===== src/rtl/snes_poll_scheduler.sv =====
// rtl/snes_poll_scheduler.sv - once-per-frame dual SNES/NES pad poll sequencer
module snes_poll_scheduler #(
    parameter int          CLK_DIV     = 300,
    parameter int          NUM_BITS    = 16,
    parameter logic [1:0]  SNES_CHOICE = 2'b10
) (
    input  logic                Clock,
    input  logic                NReset,
    input  logic                Frame_Start,
    input  logic [1:0]          Choice_Player1,
    input  logic [1:0]          Choice_Player2,
    input  logic                SNESData1,
    input  logic                SNESData2,
    output logic                NStrobe_Latch1,
    output logic                NStrobe_Latch2,
    output logic                NShift_Clock1,
    output logic                NShift_Clock2,
    output logic [NUM_BITS-1:0] Buttons1,
    output logic [NUM_BITS-1:0] Buttons2,
    output logic                Buttons_Valid,
    output logic                Busy,
    output logic                Overrun
);

    localparam int CNT_W = $clog2(2 * CLK_DIV);
    localparam int IDX_W = (NUM_BITS > 1) ? $clog2(NUM_BITS) : 1;
    localparam logic [CNT_W-1:0] LATCH_LAST = CNT_W'(2 * CLK_DIV - 1);
    localparam logic [CNT_W-1:0] PHASE_LAST = CNT_W'(CLK_DIV - 1);
    localparam logic [IDX_W-1:0] IDX_LAST   = IDX_W'(NUM_BITS - 1);

    typedef enum logic [2:0] {S_IDLE, S_LATCH, S_LOW, S_HIGH, S_DONE} state_t;

    state_t              state_q, state_d;
    logic [CNT_W-1:0]    cnt_q, cnt_d;
    logic [IDX_W-1:0]    idx_q, idx_d;
    logic                en1_q, en1_d, en2_q, en2_d;
    logic [1:0]          sync1_q, sync1_d, sync2_q, sync2_d;
    logic [NUM_BITS-1:0] shreg1_q, shreg1_d, shreg2_q, shreg2_d;
    logic [NUM_BITS-1:0] buttons1_q, buttons1_d, buttons2_q, buttons2_d;
    logic                latch1_q, latch1_d, latch2_q, latch2_d;
    logic                sclk1_q, sclk1_d, sclk2_q, sclk2_d;
    logic                valid_q, valid_d, busy_q, busy_d, overrun_q, overrun_d;

    // Next-state, phase timing and registered-output computation for the poll sequence
    always_comb begin
        state_d    = state_q;
        cnt_d      = cnt_q + 1'b1;
        idx_d      = idx_q;
        en1_d      = en1_q;
        en2_d      = en2_q;
        sync1_d    = {sync1_q[0], SNESData1};
        sync2_d    = {sync2_q[0], SNESData2};
        shreg1_d   = shreg1_q;
        shreg2_d   = shreg2_q;
        buttons1_d = buttons1_q;
        buttons2_d = buttons2_q;
        latch1_d   = latch1_q;
        latch2_d   = latch2_q;
        sclk1_d    = sclk1_q;
        sclk2_d    = sclk2_q;
        valid_d    = 1'b0;
        busy_d     = busy_q;
        // Any request that arrives outside IDLE is dropped and flagged
        overrun_d  = Frame_Start && (state_q != S_IDLE);

        case (state_q)
            S_IDLE: begin
                cnt_d = '0;
                if (Frame_Start) begin
                    en1_d    = (Choice_Player1 == SNES_CHOICE);
                    en2_d    = (Choice_Player2 == SNES_CHOICE);
                    idx_d    = '0;
                    latch1_d = en1_d;
                    latch2_d = en2_d;
                    busy_d   = 1'b1;
                    state_d  = S_LATCH;
                end
            end
            S_LATCH: begin
                if (cnt_q == LATCH_LAST) begin
                    cnt_d    = '0;
                    latch1_d = 1'b0;
                    latch2_d = 1'b0;
                    sclk1_d  = ~en1_q;
                    sclk2_d  = ~en2_q;
                    state_d  = S_LOW;
                end
            end
            S_LOW: begin
                if (cnt_q == PHASE_LAST) begin
                    // Sample at the end of the low phase, when the pad data has long settled
                    cnt_d           = '0;
                    shreg1_d[idx_q] = ~sync1_q[1];
                    shreg2_d[idx_q] = ~sync2_q[1];
                    sclk1_d         = 1'b1;
                    sclk2_d         = 1'b1;
                    state_d         = S_HIGH;
                end
            end
            S_HIGH: begin
                if (cnt_q == PHASE_LAST) begin
                    cnt_d = '0;
                    if (idx_q == IDX_LAST) begin
                        // Both words publish together so the consumer never sees a half-updated pair
                        buttons1_d = en1_q ? shreg1_q : '0;
                        buttons2_d = en2_q ? shreg2_q : '0;
                        valid_d    = 1'b1;
                        state_d    = S_DONE;
                    end else begin
                        idx_d   = idx_q + 1'b1;
                        sclk1_d = ~en1_q;
                        sclk2_d = ~en2_q;
                        state_d = S_LOW;
                    end
                end
            end
            S_DONE: begin
                cnt_d   = '0;
                busy_d  = 1'b0;
                state_d = S_IDLE;
            end
            default: begin
                cnt_d   = '0;
                state_d = S_IDLE;
            end
        endcase
    end

    // State and output registers; reset aborts any poll immediately
    always_ff @(posedge Clock or negedge NReset) begin
        if (!NReset) begin
            state_q    <= S_IDLE;
            cnt_q      <= '0;
            idx_q      <= '0;
            en1_q      <= 1'b0;
            en2_q      <= 1'b0;
            sync1_q    <= 2'b11;
            sync2_q    <= 2'b11;
            shreg1_q   <= '0;
            shreg2_q   <= '0;
            buttons1_q <= '0;
            buttons2_q <= '0;
            latch1_q   <= 1'b0;
            latch2_q   <= 1'b0;
            sclk1_q    <= 1'b1;
            sclk2_q    <= 1'b1;
            valid_q    <= 1'b0;
            busy_q     <= 1'b0;
            overrun_q  <= 1'b0;
        end else begin
            state_q    <= state_d;
            cnt_q      <= cnt_d;
            idx_q      <= idx_d;
            en1_q      <= en1_d;
            en2_q      <= en2_d;
            sync1_q    <= sync1_d;
            sync2_q    <= sync2_d;
            shreg1_q   <= shreg1_d;
            shreg2_q   <= shreg2_d;
            buttons1_q <= buttons1_d;
            buttons2_q <= buttons2_d;
            latch1_q   <= latch1_d;
            latch2_q   <= latch2_d;
            sclk1_q    <= sclk1_d;
            sclk2_q    <= sclk2_d;
            valid_q    <= valid_d;
            busy_q     <= busy_d;
            overrun_q  <= overrun_d;
        end
    end

    assign NStrobe_Latch1 = latch1_q;
    assign NStrobe_Latch2 = latch2_q;
    assign NShift_Clock1  = sclk1_q;
    assign NShift_Clock2  = sclk2_q;
    assign Buttons1       = buttons1_q;
    assign Buttons2       = buttons2_q;
    assign Buttons_Valid  = valid_q;
    assign Busy           = busy_q;
    assign Overrun        = overrun_q;

endmodule


===== config.mk =====
export PLATFORM = ihp-sg13g2
export DESIGN_NAME = snes_poll_scheduler
export DESIGN_NICKNAME = d
export VERILOG_FILES = /design/src/rtl/snes_poll_scheduler.sv
export SDC_FILE = /design/constraint.sdc
export NUM_CORES = 1
export LEC_CHECK = 0
export ABC_AREA = 1
export ABC_CLOCK_PERIOD_IN_PS = 1410
export BUFFER_PORTS_ARGS = -buffer_cell sg13g2_buf_2
export CORE_ASPECT_RATIO = 1.4
export CORE_MARGIN = 22
export CORE_UTILIZATION = 56
export DETAILED_ROUTE_END_ITERATION = 8
export GPL_ROUTABILITY_DRIVEN = 0
export GPL_TIMING_DRIVEN = 0
export HOLD_SLACK_MARGIN = 0.02
export PLACE_DENSITY = 0.81
export SLEW_MARGIN = 20
export SYNTH_ARGS = -nofsm -noshare
export SYNTH_HDL_FRONTEND = slang
export SYNTH_SLANG_ARGS = --single-unit

===== constraint.sdc =====
create_clock -name Clock -period 1.41 [get_ports Clock]
set_input_delay 0.141 -clock Clock [delete_from_list [all_inputs] [get_ports Clock]]
set_output_delay 0.141 -clock Clock [all_outputs]
set_load 0.02 [all_outputs]

[After elaboration in Yosys (flattened, before gate mapping)]
Cells that the tools add are included.
Word-level totals
  bits in registers: 94
  latch bits: 0
  bits in writable memories: 0
  memory bits (read-only): 0
  input port bits: 9
  output and inout bits: 39
  word-level logic and storage cells: 95
  memories: 0
Cells by class
  $add $sub $neg: 2
  multiply operators: 0
  divide/modulo/power cells: 0
  $lt $le $gt $ge: 2
  equality and inequality tests: 14
  shift-type cells: 0
  mux-type cells: 38
  bitwise operators: 4
  reductions and logical operators: 17
Operators with widths (number)
  bitwise mux 16 bit: 2
  2-to-1 mux 16 bit: 2
  2-to-1 mux 10 bit: 2
  case mux 10 bit (2 select lines): 1
  2-to-1 mux 1 bit: 15
  2-to-1 mux 3 bit: 5
  2-to-1 mux 4 bit: 3
  case mux 3 bit (4 select lines): 1
  adder 10 x 1 -> 10 bit, second input constant: 1
  == test 10 bit, second input constant: 1
  == test 10 x 9 -> 1 bit, second input constant: 1
  inequality test 2 bit, second input constant: 5
  case mux 4 bit (2 select lines): 1
  AND reduction 4 bit: 2
  == test 3 x 2 -> 1 bit, second input constant: 2
  case mux 1 bit (2 select lines): 3
  case mux 1 bit (3 select lines): 2
  AND reduction 2 bit: 3
  AND reduction 3 bit: 2
  nonzero test 2 bit: 3
  nonzero test 3 bit: 2
  < comparator 4 x 5 -> 1 bit, second input constant: 1
  AND reduction 5 bit: 1
  adder 4 x 1 -> 4 bit, second input constant: 1
  other kinds (10): 15

[Longest topological paths before layout]
Gate-level depths: netlist (run 1).
  depth in word-level cells: 5
  gate-level depth with buffers: 10
  mapped depth without buffers: 9

[Worst setup path before layout (run 1)]
No wires, ideal clock.
  path kind: register to register
  from: reg cnt_q[4]
  to: reg shreg1_q[8]
  arrival time: 921 ps
  slack: 369 ps
  cell stages (with the launch flop): 11
  path buffers: 2
  path through: dfrbpq_1 -> inv_2 -> nand4_1 -> nor2_2 -> nand2_2 -> nor2b_2 -> buf_8 -> buf_16 -> nand3_1 -> nand2_1 -> nand2_1
On the way
  longest elaborated chain between the ends: 2
RTL lines
  start, declared: line 34  | logic [CNT_W-1:0] cnt_q, cnt_d;
  start signal, assigned: line 152  | cnt_q <= cnt_d;
  == test 10 x 9 -> 1 bit: line 90  | if (cnt_q == PHASE_LAST) begin
  AND reduction 2 bit (no line)
  end signal, assigned: line 158  | shreg1_q <= shreg1_d;
  end, declared: line 38  | logic [NUM_BITS-1:0] shreg1_q, shreg1_d, shreg2_q, shreg2_d;
Every way passes these cells.
A chain may end at the register's enable or synchronous reset.

[Worst setup path after layout (run 1)]
  from: reg cnt_q[8]
  to: reg valid_q, in the netlist Buttons_Valid
On the way
  longest elaborated chain between the ends: 3
RTL lines
  == test 10 x 9 -> 1 bit: line 101  | if (cnt_q == PHASE_LAST) begin
  2-to-1 mux 1 bit: line 101
  2-to-1 mux 1 bit: line 66  | case (state_q)
  named net valid_d: line 42  | logic valid_q, valid_d, busy_q, busy_d, overrun_q, overrun_d;
  end signal, assigned: line 166  | valid_q <= valid_d;
  end, declared: line 42
The timed path passes the listed nets, and every way through them passes these cells.

==> results of run 1 <==
-- repair_timing --
action / 4_1_cts / 5_1_grt
setup buffers: 12 / 10
endpoints found under the setup margin: 63 / 58
endpoints found under the hold margin: 7 / 0
gates resized for setup: 19 / 20
hold buffers: 7 / 0
pin swaps: 2 / 8
-- worst max-delay path by stage --
stage | from | end | slack [ns] | depth (start not counted)
floorplan | cnt_q[4] | shreg1_q[8] | 0.37 | 10
CTS | cnt_q[3] | Buttons1[2] | 0.01 | 9
detailed placement | cnt_q[6] | shreg2_q[12] | -0.33 | 12
global placement | NReset | Buttons2[10] | -0.1 | 1
global route | cnt_q[2] | Buttons_Valid | -0.07 | 13
finish | cnt_q[8] | Buttons_Valid | 0.02 | 12
-- sequential cells by signal (all words and copies together), names as in the netlist --
signal and flops:
sync2_q 2, NShift_Clock2 1, Buttons2 16, state_q 3, NStrobe_Latch2 1, en2_q 1, Busy 1, en1_q 1
Buttons_Valid 1, sync1_q 2, shreg1_q 16, Buttons1 16, NShift_Clock1 1, shreg2_q 16, NStrobe_Latch1 1, idx_q 4
cnt_q 10, Overrun 1
-- cells in the final DEF, fill, tap and decap left out, types with 3 or more instances in the layout --
| cell type | count |
|---|---|
| nor3_2 | 3 |
| o21ai_1 | 43 |
| inv_1 | 35 |
| nand3_1 | 22 |
| xnor2_1 | 3 |
| buf_1 | 57 |
| buf_4 | 10 |
| a21oi_1 | 5 |
| buf_8 | 27 |
| nor3_1 | 10 |
| nor2_2 | 4 |
| nand4_1 | 35 |
| buf_16 | 3 |
| dfrbpq_1 | 89 |
| nand2_1 | 152 |
| inv_2 | 4 |
| dfrbpq_2 | 5 |
| nor2b_1 | 3 |
| nor2_1 | 25 |
| buf_2 | 51 |
| dlygate4sd3_1 | 7 |
-- kinds of logic (layout without fill, tap and decap cells) --
kind of cell / Yosys count / in the layout / synth area share
DFF: 94 / 94 / 0.587
and+or+nand+nor: 262 / 262 / 0.274
AOI/OAI and AO/OA: 49 / 49 / 0.0568
xor gates and xnor gates: 3 / 3 / 0.00555
buffers and inverters: 63 / 195 / 0.0772
-- final cells by class --
class                   count  area, sq um
clock buffers              17          392
fillers                   623         4170
repair buffers            113         1130
plain buffers              25          390
inverters                  38          220
flip-flops and latches     94         4610
clock inverters             2         10.9
multi-input cells         314         2670
-- per-layer routing --
layer	part of all wire	up-vias	track usage
Metal3	0.39	141	0.0996
Metal4	0.062	4	0.00301
Metal5	0.0024	-	0
Metal1	-	1896	-
Metal2	0.55	1660	0.215
-- synthesized netlist by cell type (all sizes together) --
cell type / instances
nand3: 22
a22oi: 1
nor2b: 4
and2: 2
inv: 38
buf: 25
nand2: 154
a21oi: 5
nor4: 1
dfrbpq: 94
nand3b: 2
nor2: 29
nor3: 13
nand4: 35
o21ai: 43
xnor2: 3
-- through the flow --
step	utilization	cells
6_report	0.693	603
5_1_grt	0.693	603
4_1_cts	0.680	595
3_5_place_dp	0.630	557
3_3_place_gp	0.609	518
2_1_floorplan	-	471
-- worst max-delay path: stages (launching register included) --
cell and delay, ns:
dfrbpq_1 0.23, nand4_1 0.16, buf_2 0.13, buf_1 0.07
buf_1 0.07, buf_1 0.06, buf_1 0.06, buf_1 0.06
buf_1 0.06, buf_1 0.07, buf_1 0.07, buf_2 0.08
nor4_2 0.13
-- power by group --
| group | internal (W) | switching, W |
|---|---|---|
| Combinational | 0.000294 | 0.000592 |
| Clock | 0.000860 | 0.000629 |
| Sequential | 0.00389 | 0.000111 |
| Total | 0.00504 | 0.00133 |
==> flow_metrics.tcl, run 1 <==
set metrics [dict create \
    detail_route.vias_per_cell 6.14 \
    p_total_w 0.00637 \
    grt_antenna_before_repair 0 \
    post-route-drc-count 0 \
    gr-total-overflow 0 \
    placement.cell_area_sq_um 8560 \
    report.final.hold_viol_count 0 \
    crit-reg2reg-capture "Buttons_Valid" \
    worstSkewPairLatency_ns 0.34 \
    dpl.hpwl_microns 10900 \
    antenna_left 0 \
    worst_clock_skew_ns 0.00237 \
    fmaxAchievable_ghz 0.718 \
    core_region_area_sq_um 13600 \
    crit_required_ns 1.59 \
    vias_in_the_first_global_route 3566 \
    maxCapViolCount 0 \
    dp_worst_setup_slack_ns -0.331 \
    dr.pass1.iters 5 \
    cts_tree "built" \
    globalRouteTotalUtil 0.0751 \
    routed-via-count 3701 \
    final-max-slew-violation-count 0 \
    area_delta_synth_final_pct 20.0 \
    layout.nets 612 \
    drt_first_iter_violations 268 \
    metal2_length_microns 7940 \
    metal4_length_microns 893 \
    worst_ep_arrival_time_ns 1.58 \
    post_synth_instance_area_sq_um 7850 \
    ys_top_cells_by_area "dfrbpq_1 59%, nand2_1 14%, o21ai_1 5.0%, nand4_1 4.9%, buf_8 3.0%" \
    rrSetupSlack_ns 0.02 \
    power.static_leakage_nw 325 \
    die_w_microns 144 \
    endpoint_kind "flip-flop" \
    finalSetupTns_ns 0 \
    syn-instance-count 471 \
    num_antenna_cells 0 \
    clock_sinks 94 \
    violations_in_the_final_reports "max-fanout violations" \
    fin_crit_sh 0.988 \
    critical_register_to_register_path_startpoint "cnt_q[8]" \
    final_layout_size_suffix_gt1_frac 0.186 \
    worst_setup_path_start_kind "flip-flop" \
    totalWireLength_microns 14400 \
    holdCritPathClass "in2async" \
    grt_start_max_net_pins 17 \
    portion_of_the_post_synthesis_area_used_by_sequential_elements 0.587 \
    detailroute.wirelength.metal3_microns 5580 \
    area_fraction_of_the_dominant_cell_type_after_synthesis 0.587 \
    worst_case_reg_to_reg_path_depth 12 \
    critical_path_class "reg2reg" \
    h-tree-depth 4 \
    max_slew_margin 0.901 \
    placementRows 36 \
    tightestPinTransition_ns 0.249 \
    detail_route.wl_per_cell_microns 24.0 \
    clkSlewWorstSetupHoldPaths_ns 0.04 \
    setup_viol 0 \
    clock_tree.root_cell "buf_4" \
    initial_core_util 0.578 \
    crit_fanout 5 \
    timing.hold.ws_ns 0.148 \
    finalInstanceArea_sq_um 9420 \
    synth.avg_cell_area_sq_um 16.7 \
    postLayoutSetupSlackWorst_ns 0.0168 \
    clock_path_buffers 2 \
    floorplan.die.height_microns 184 \
    period_needed_ns 1.39 \
    design.die.area_sq_um 26500 \
    grt_pass1_wl_microns 22600 \
    max_fanout_violation_count 1 \
    yosysWarnings 1 \
    io_buffer_count 47 \
    num_tap_cells 0 \
    post-synth-top-area-cell "dfrbpq_1" \
    vdd.ir_drop.worst_mv 12.2 \
    rsz0062_at_grt "yes" \
    synth.net_count 480 \
    power_per_cell_area_nw_per_um2 677 \
    cts_buffers 17 \
    outcome "finished with violations" \
    synthDistinctLibCells 24 \
    number_of_i_o_pins 48 \
    count_of_state_elements_after_synthesis 94 \
]
Note: power is estimated with default switching activity, not from simulation.
==> run 2, diff against run 1 <==
==> constraint.sdc (replaced) <==
create_clock -name Clock -period 1.41 [get_ports Clock]
set_input_delay 0 -clock Clock [delete_from_list [all_inputs] [get_ports Clock]]
set_output_delay 0 -clock Clock [all_outputs]
set_load 0.02 [all_outputs]
==> flow_metrics.tcl, run 2 (synthesized netlist as in run 1, its figures left out) <==
set metrics [dict create \
    vias_in_the_first_global_route 3572 \
    detail_route.wl_per_cell_microns 23.9 \
    critPathTopFamily "buffers and inverters" \
    finalSetupTns_ns 0 \
    critical_path_class "reg2reg" \
    fin_crit_sh 0.989 \
    final.fill_count 621 \
    cts_buffers 17 \
    path_cells "inv_2 -> nand4_1 -> buf_2 -> buf_1 -> buf_1 -> buf_1 -> buf_1 -> buf_1 -> buf_1 -> buf_1 -> buf_1 -> buf_2 -> nor4_2" \
    grt_pass1_wl_microns 22600 \
    detail_route.vias_per_cell 6.15 \
    num_tap_cells 0 \
    hold-path-endpoint "sync2_q[0]" \
    tightestPinTransition_ns 0.251 \
    final_layout_size_suffix_gt1_frac 0.185 \
    floorplan.die.height_microns 184 \
    grt-busiest-layer "Metal2" \
    gr-total-overflow 0 \
    worst_setup_path_start_kind "flip-flop" \
    layout.area.seq_sq_um 4610 \
    power.static_leakage_nw 324 \
    worst_case_reg_to_reg_path_depth 13 \
    worstSkewPairLatency_ns 0.34 \
    totalWireLength_microns 14500 \
    violations_in_the_final_reports "max-fanout violations" \
    routed-via-count 3712 \
    crit_path_frequent_cell "buf_1" \
    max_slew_margin 0.900 \
    crit_fanout 3 \
    dpl.hpwl_microns 10900 \
    io_buffer_count 47 \
    period_needed_ns 1.39 \
    core_region_area_sq_um 13600 \
    clock_path_buffers 2 \
    worst_clock_skew_ns 0.00240 \
    h-tree-depth 4 \
    outcome "finished with violations" \
    grtUsagemetal3 0.0996 \
    antenna_left 0 \
    global_route.usage.metal2 0.215 \
    holdCritPathClass "in2reg" \
    clock_sinks 94 \
    rrSetupSlack_ns 0.02 \
    layout.nets 613 \
    timing.critical_path.slowest_stage_cell "dfrbpq_2" \
    area_delta_synth_final_pct 20.2 \
    critical_register_to_register_path_startpoint "cnt_q[2]" \
    report.final.hold_viol_count 0 \
    vdd.ir_drop.worst_mv 12.2 \
    power_per_cell_area_nw_per_um2 676 \
    globalRouteTotalUtil 0.0751 \
    die_w_microns 144 \
    multi_input_area_sq_um 2670 \
    setup_viol 0 \
    worst_ep_arrival_time_ns 1.58 \
    crit_required_ns 1.59 \
    grt_antenna_before_repair 0 \
    hold_path.startpoint "SNESData2" \
    fmaxAchievable_ghz 0.717 \
    drt_first_iter_violations 280 \
    number_of_i_o_pins 48 \
    endpoint_kind "flip-flop" \
    timing.hold.ws_ns 0.135 \
    layout_commonest_cell "nand2_1" \
    dr.pass1.iters 5 \
    worstSetupPathDepth 13 \
    placementRows 36 \
    max_fanout_violation_count 1 \
    grt_start_max_net_pins 17 \
    hold-path-cell-count 3 \
    rsz0062_at_grt "yes" \
    postLayoutSetupSlackWorst_ns 0.0160 \
    design.die.area_sq_um 26500 \
    timing.critical_path.slowest_cell_delay_ns 0.19 \
    maxCapViolCount 0 \
    dp_worst_setup_slack_ns -0.331 \
    num_antenna_cells 0 \
    mostFrequentLayoutCells "152 x nand2_1, 89 x dfrbpq_1, 57 x buf_1" \
    cts_tree "built" \
    crit-reg2reg-capture "Buttons_Valid" \
    post-route-drc-count 0 \
    clock_tree.root_cell "buf_4" \
    initial_core_util 0.578 \
    metal4_usage 0.00301 \
    critPathBufInv 11 \
    clkSlewWorstSetupHoldPaths_ns 0.04 \
    final-max-slew-violation-count 0 \
]
[run 2: final cells by class]
cell class / instances / area share
timing repair buffer: 114 / 0.121
sequential: 94 / 0.489
clock inverter: 2 / 0.00115
inverter: 38 / 0.0233
clock buffer: 17 / 0.0415
buffer: 25 / 0.0413
multi-input combinational: 314 / 0.282
[run 2: tightest hold or removal path, cell delays in order]
cell and delay (ns):
dlygate4sd3_1 0.34, buf_2 0.07, inv_1 0.03
[run 2: power breakdown]
group          switching, W  total, W  internal [W]
logic              0.000590  0.000886      0.000296
clock network      0.000630   0.00149      0.000860
registers          0.000111   0.00400       0.00389
[run 2: per-layer routing]
layer | part of all wire | wire length, microns | vias up
Metal2 | 0.55 | 7970 | 1671
Metal4 | 0.062 | 892 | 6
Metal5 | 0.0017 | 24 | -
Metal3 | 0.39 | 5570 | 138
Metal1 | - | - | 1897
[run 2: timing repair]
item | in CTS | in global routing
hold buffers | 8 | 0
resized for setup | 19 | 20
endpoints found under the hold margin | 10 | 0
pin swaps | 2 | 8
setup endpoints to repair | 63 | 58
setup buffers | 12 | 10
[run 2: worst max path at each step]
stage / start / to / slack (ns)
floorplan: cnt_q[4] / shreg1_q[8] / 0.37
global placement: NReset / Buttons2[10] / 0.04
detailed placement: cnt_q[6] / shreg2_q[12] / -0.33
CTS: cnt_q[3] / Buttons1[2] / 0.01
global route: cnt_q[2] / Buttons_Valid / -0.07
finish: cnt_q[2] / Buttons_Valid / 0.02
[run 2: metrics by stage]
| stage | cells | total power [W] | cell area (sq um) | util |
|---|---|---|---|---|
| after global placement | 518 | 0.00477 | 8280 | 0.609 |
| after global routing | 604 | 0.00661 | 9430 | 0.694 |
| after detailed placement | 557 | 0.00485 | 8560 | 0.630 |
| after CTS | 596 | 0.00637 | 9260 | 0.682 |
| after floorplan | 471 | 0.00454 | 7850 | - |
| final | 604 | 0.00637 | 9430 | 0.694 |
==> run 3, diff against run 2 <==
Settings changed: ABC_CLOCK_PERIOD_IN_PS 1410 to 1800.
Clock period 1.41 ns to 1.8 ns, I/O delays scaled along.
==> flow_metrics.tcl, run 3 (synthesized netlist as in run 1, its figures left out) <==
set metrics [dict create \
    detail_route.vias_per_cell 6.18 \
    power_per_cell_area_nw_per_um2 544 \
    layout.nets 593 \
    p_seq_frac 0.631 \
    timing.critical_path.slowest_stage_cell "nand4_1" \
    drt_first_iter_violations 253 \
    fin_crit_sh 0.929 \
    p_int_w 0.00393 \
    globalRouteTotalUtil 0.0737 \
    path_cells "inv_2 -> nand4_1 -> nor2_2 -> nand2_2 -> nor2b_2 -> buf_8 -> buf_2 -> buf_16 -> buf_1 -> nand3_1 -> nand2_1 -> nand2_1" \
    rrSetupSlack_ns 0.13 \
    number_of_i_o_pins 48 \
    max_fanout_violation_count 1 \
    period_needed_ns 1.67 \
    crit_required_ns 2.02 \
    routed-via-count 3611 \
    floorplan.die.height_microns 184 \
    p_switching_w 0.00102 \
    timing.critical_path.slowest_cell_delay_ns 0.23 \
    post-route-drc-count 0 \
    worst_case_reg_to_reg_path_depth 12 \
    endpoint_kind "flip-flop" \
    hold-path-cell-count 3 \
    hold_path.startpoint "SNESData2" \
    gr-total-overflow 0 \
    stdcell_count 584 \
    final-max-slew-violation-count 0 \
    detail_route.wl_per_cell_microns 23.9 \
    grt_pass1_wl_microns 22100 \
    num_tap_cells 0 \
    io_buffer_count 47 \
    rsz0062_at_grt "no" \
    h-tree-depth 4 \
    mostFrequentLayoutCells "152 x nand2_1, 94 x dfrbpq_1, 50 x buf_1" \
    final_layout_size_suffix_gt1_frac 0.154 \
    crit-reg2reg-capture "shreg2_q[12]" \
    violations_in_the_final_reports "max-fanout violations" \
    dr.pass1.iters 5 \
    worst_ep_arrival_time_ns 1.89 \
    placementRows 36 \
    report.final.hold_viol_count 0 \
    outcome "finished with violations" \
    die_w_microns 144 \
    layout_commonest_cell "nand2_1" \
    hold-path-endpoint "sync2_q[0]" \
    timing.hold.ws_ns 0.133 \
    worst_setup_path_start_kind "flip-flop" \
    totalWireLength_microns 13900 \
    vias_in_the_first_global_route 3550 \
    finalSetupTns_ns 0 \
    setup_viol 0 \
    initial_core_util 0.578 \
    worstSetupPathDepth 12 \
    design.die.area_sq_um 26500 \
    antenna_left 0 \
    clock_sinks 94 \
    crit_path_frequent_cell "nand2_1" \
    power_switching_share 0.207 \
    critical_register_to_register_path_startpoint "cnt_q[4]" \
    cts_buffers 17 \
    grt_start_max_net_pins 17 \
    max_slew_margin 0.903 \
    num_antenna_cells 0 \
    clock_tree.root_cell "buf_4" \
    power.share.clock 0.235 \
    clkSlewWorstSetupHoldPaths_ns 0.04 \
    power.static_leakage_nw 336 \
    critPathTopFamily "simple AND/OR/NAND/NOR gates" \
    cts_tree "built" \
    area_delta_synth_final_pct 15.9 \
    place.detailed.instances 557 \
    vdd.ir_drop.worst_mv 7.84 \
    grt_antenna_before_repair 0 \
    critPathBufInv 5 \
    tightestPinTransition_ns 0.243 \
    holdCritPathClass "in2reg" \
    clock_path_buffers 2 \
    fmaxAchievable_ghz 0.598 \
    maxCapViolCount 0 \
    crit_fanout 8 \
    power.combinational.fraction 0.134 \
    critical_path_class "reg2reg" \
    worstSkewPairLatency_ns 0.34 \
    core_region_area_sq_um 13600 \
    dpl.hpwl_microns 10900 \
    cts_post_setup_buffers_inserted 0 \
    worst_clock_skew_ns 0.00276 \
]
-- run 3: cell type report --
class / instances / area [sq um]
plain buffers: 25 / 390
clock buffers: 17 / 392
clock inverters: 2 / 10.9
fillers: 656 / 4490
inverters: 38 / 216
multi-input cells: 314 / 2640
flip-flops and latches: 94 / 4600
repair buffers: 94 / 844
-- run 3: timing repair --
| item | CTS | global route |
|---|---|---|
| hold buffers | 8 | 0 |
| hold endpoints to repair | 10 | 0 |
| setup endpoints to repair | 0 | 37 |
| resized for setup | 0 | 2 |
-- run 3: power by group through the flow --
stage          Combinational, W  Sequential (W)  Clock [W]
4_1_cts                0.000658         0.00312    0.00119
3_3_place_gp           0.000587         0.00315          0
6_report               0.000662         0.00313    0.00116
2_1_floorplan          0.000409         0.00315          0
5_1_grt                0.000736         0.00314    0.00126
3_5_place_dp           0.000644         0.00315          0
-- run 3: worst min-delay path, cell delays in order --
cell and delay [ns]:
dlygate4sd3_1 0.34, buf_2 0.07, inv_1 0.03
-- run 3: worst max path at each step --
stage	from	slack (ns)	to
6_report	cnt_q[4]	0.13	shreg2_q[12]
5_1_grt	cnt_q[6]	0.005	shreg2_q[12]
3_3_place_gp	NReset	0.43	Buttons2[10]
4_1_cts	cnt_q[6]	0.05	shreg2_q[12]
2_1_floorplan	cnt_q[4]	0.76	shreg1_q[8]
3_5_place_dp	cnt_q[6]	0.06	shreg2_q[12]
-- run 3: layer usage --
| layer | GRT usage | vias up | routed length, microns |
|---|---|---|---|
| Metal1 | - | 1859 | - |
| Metal2 | 0.207 | 1621 | 7550 |
| Metal3 | 0.0990 | 128 | 5470 |
| Metal4 | 0.00479 | 3 | 908 |
| Metal5 | 0 | - | 21 |
-- run 3: metrics by stage --
stage | utilization | cell area, sq um | total power (W) | setup slack [ns]
6_report | 0.670 | 9100 | 0.00495 | 0.129
3_3_place_gp | 0.609 | 8280 | 0.00374 | 0.433
3_5_place_dp | 0.630 | 8560 | 0.00380 | 0.0593
5_1_grt | 0.670 | 9100 | 0.00514 | 0.00496
4_1_cts | 0.669 | 9090 | 0.00497 | 0.0499
2_1_floorplan | - | 7850 | 0.00356 | 0.759
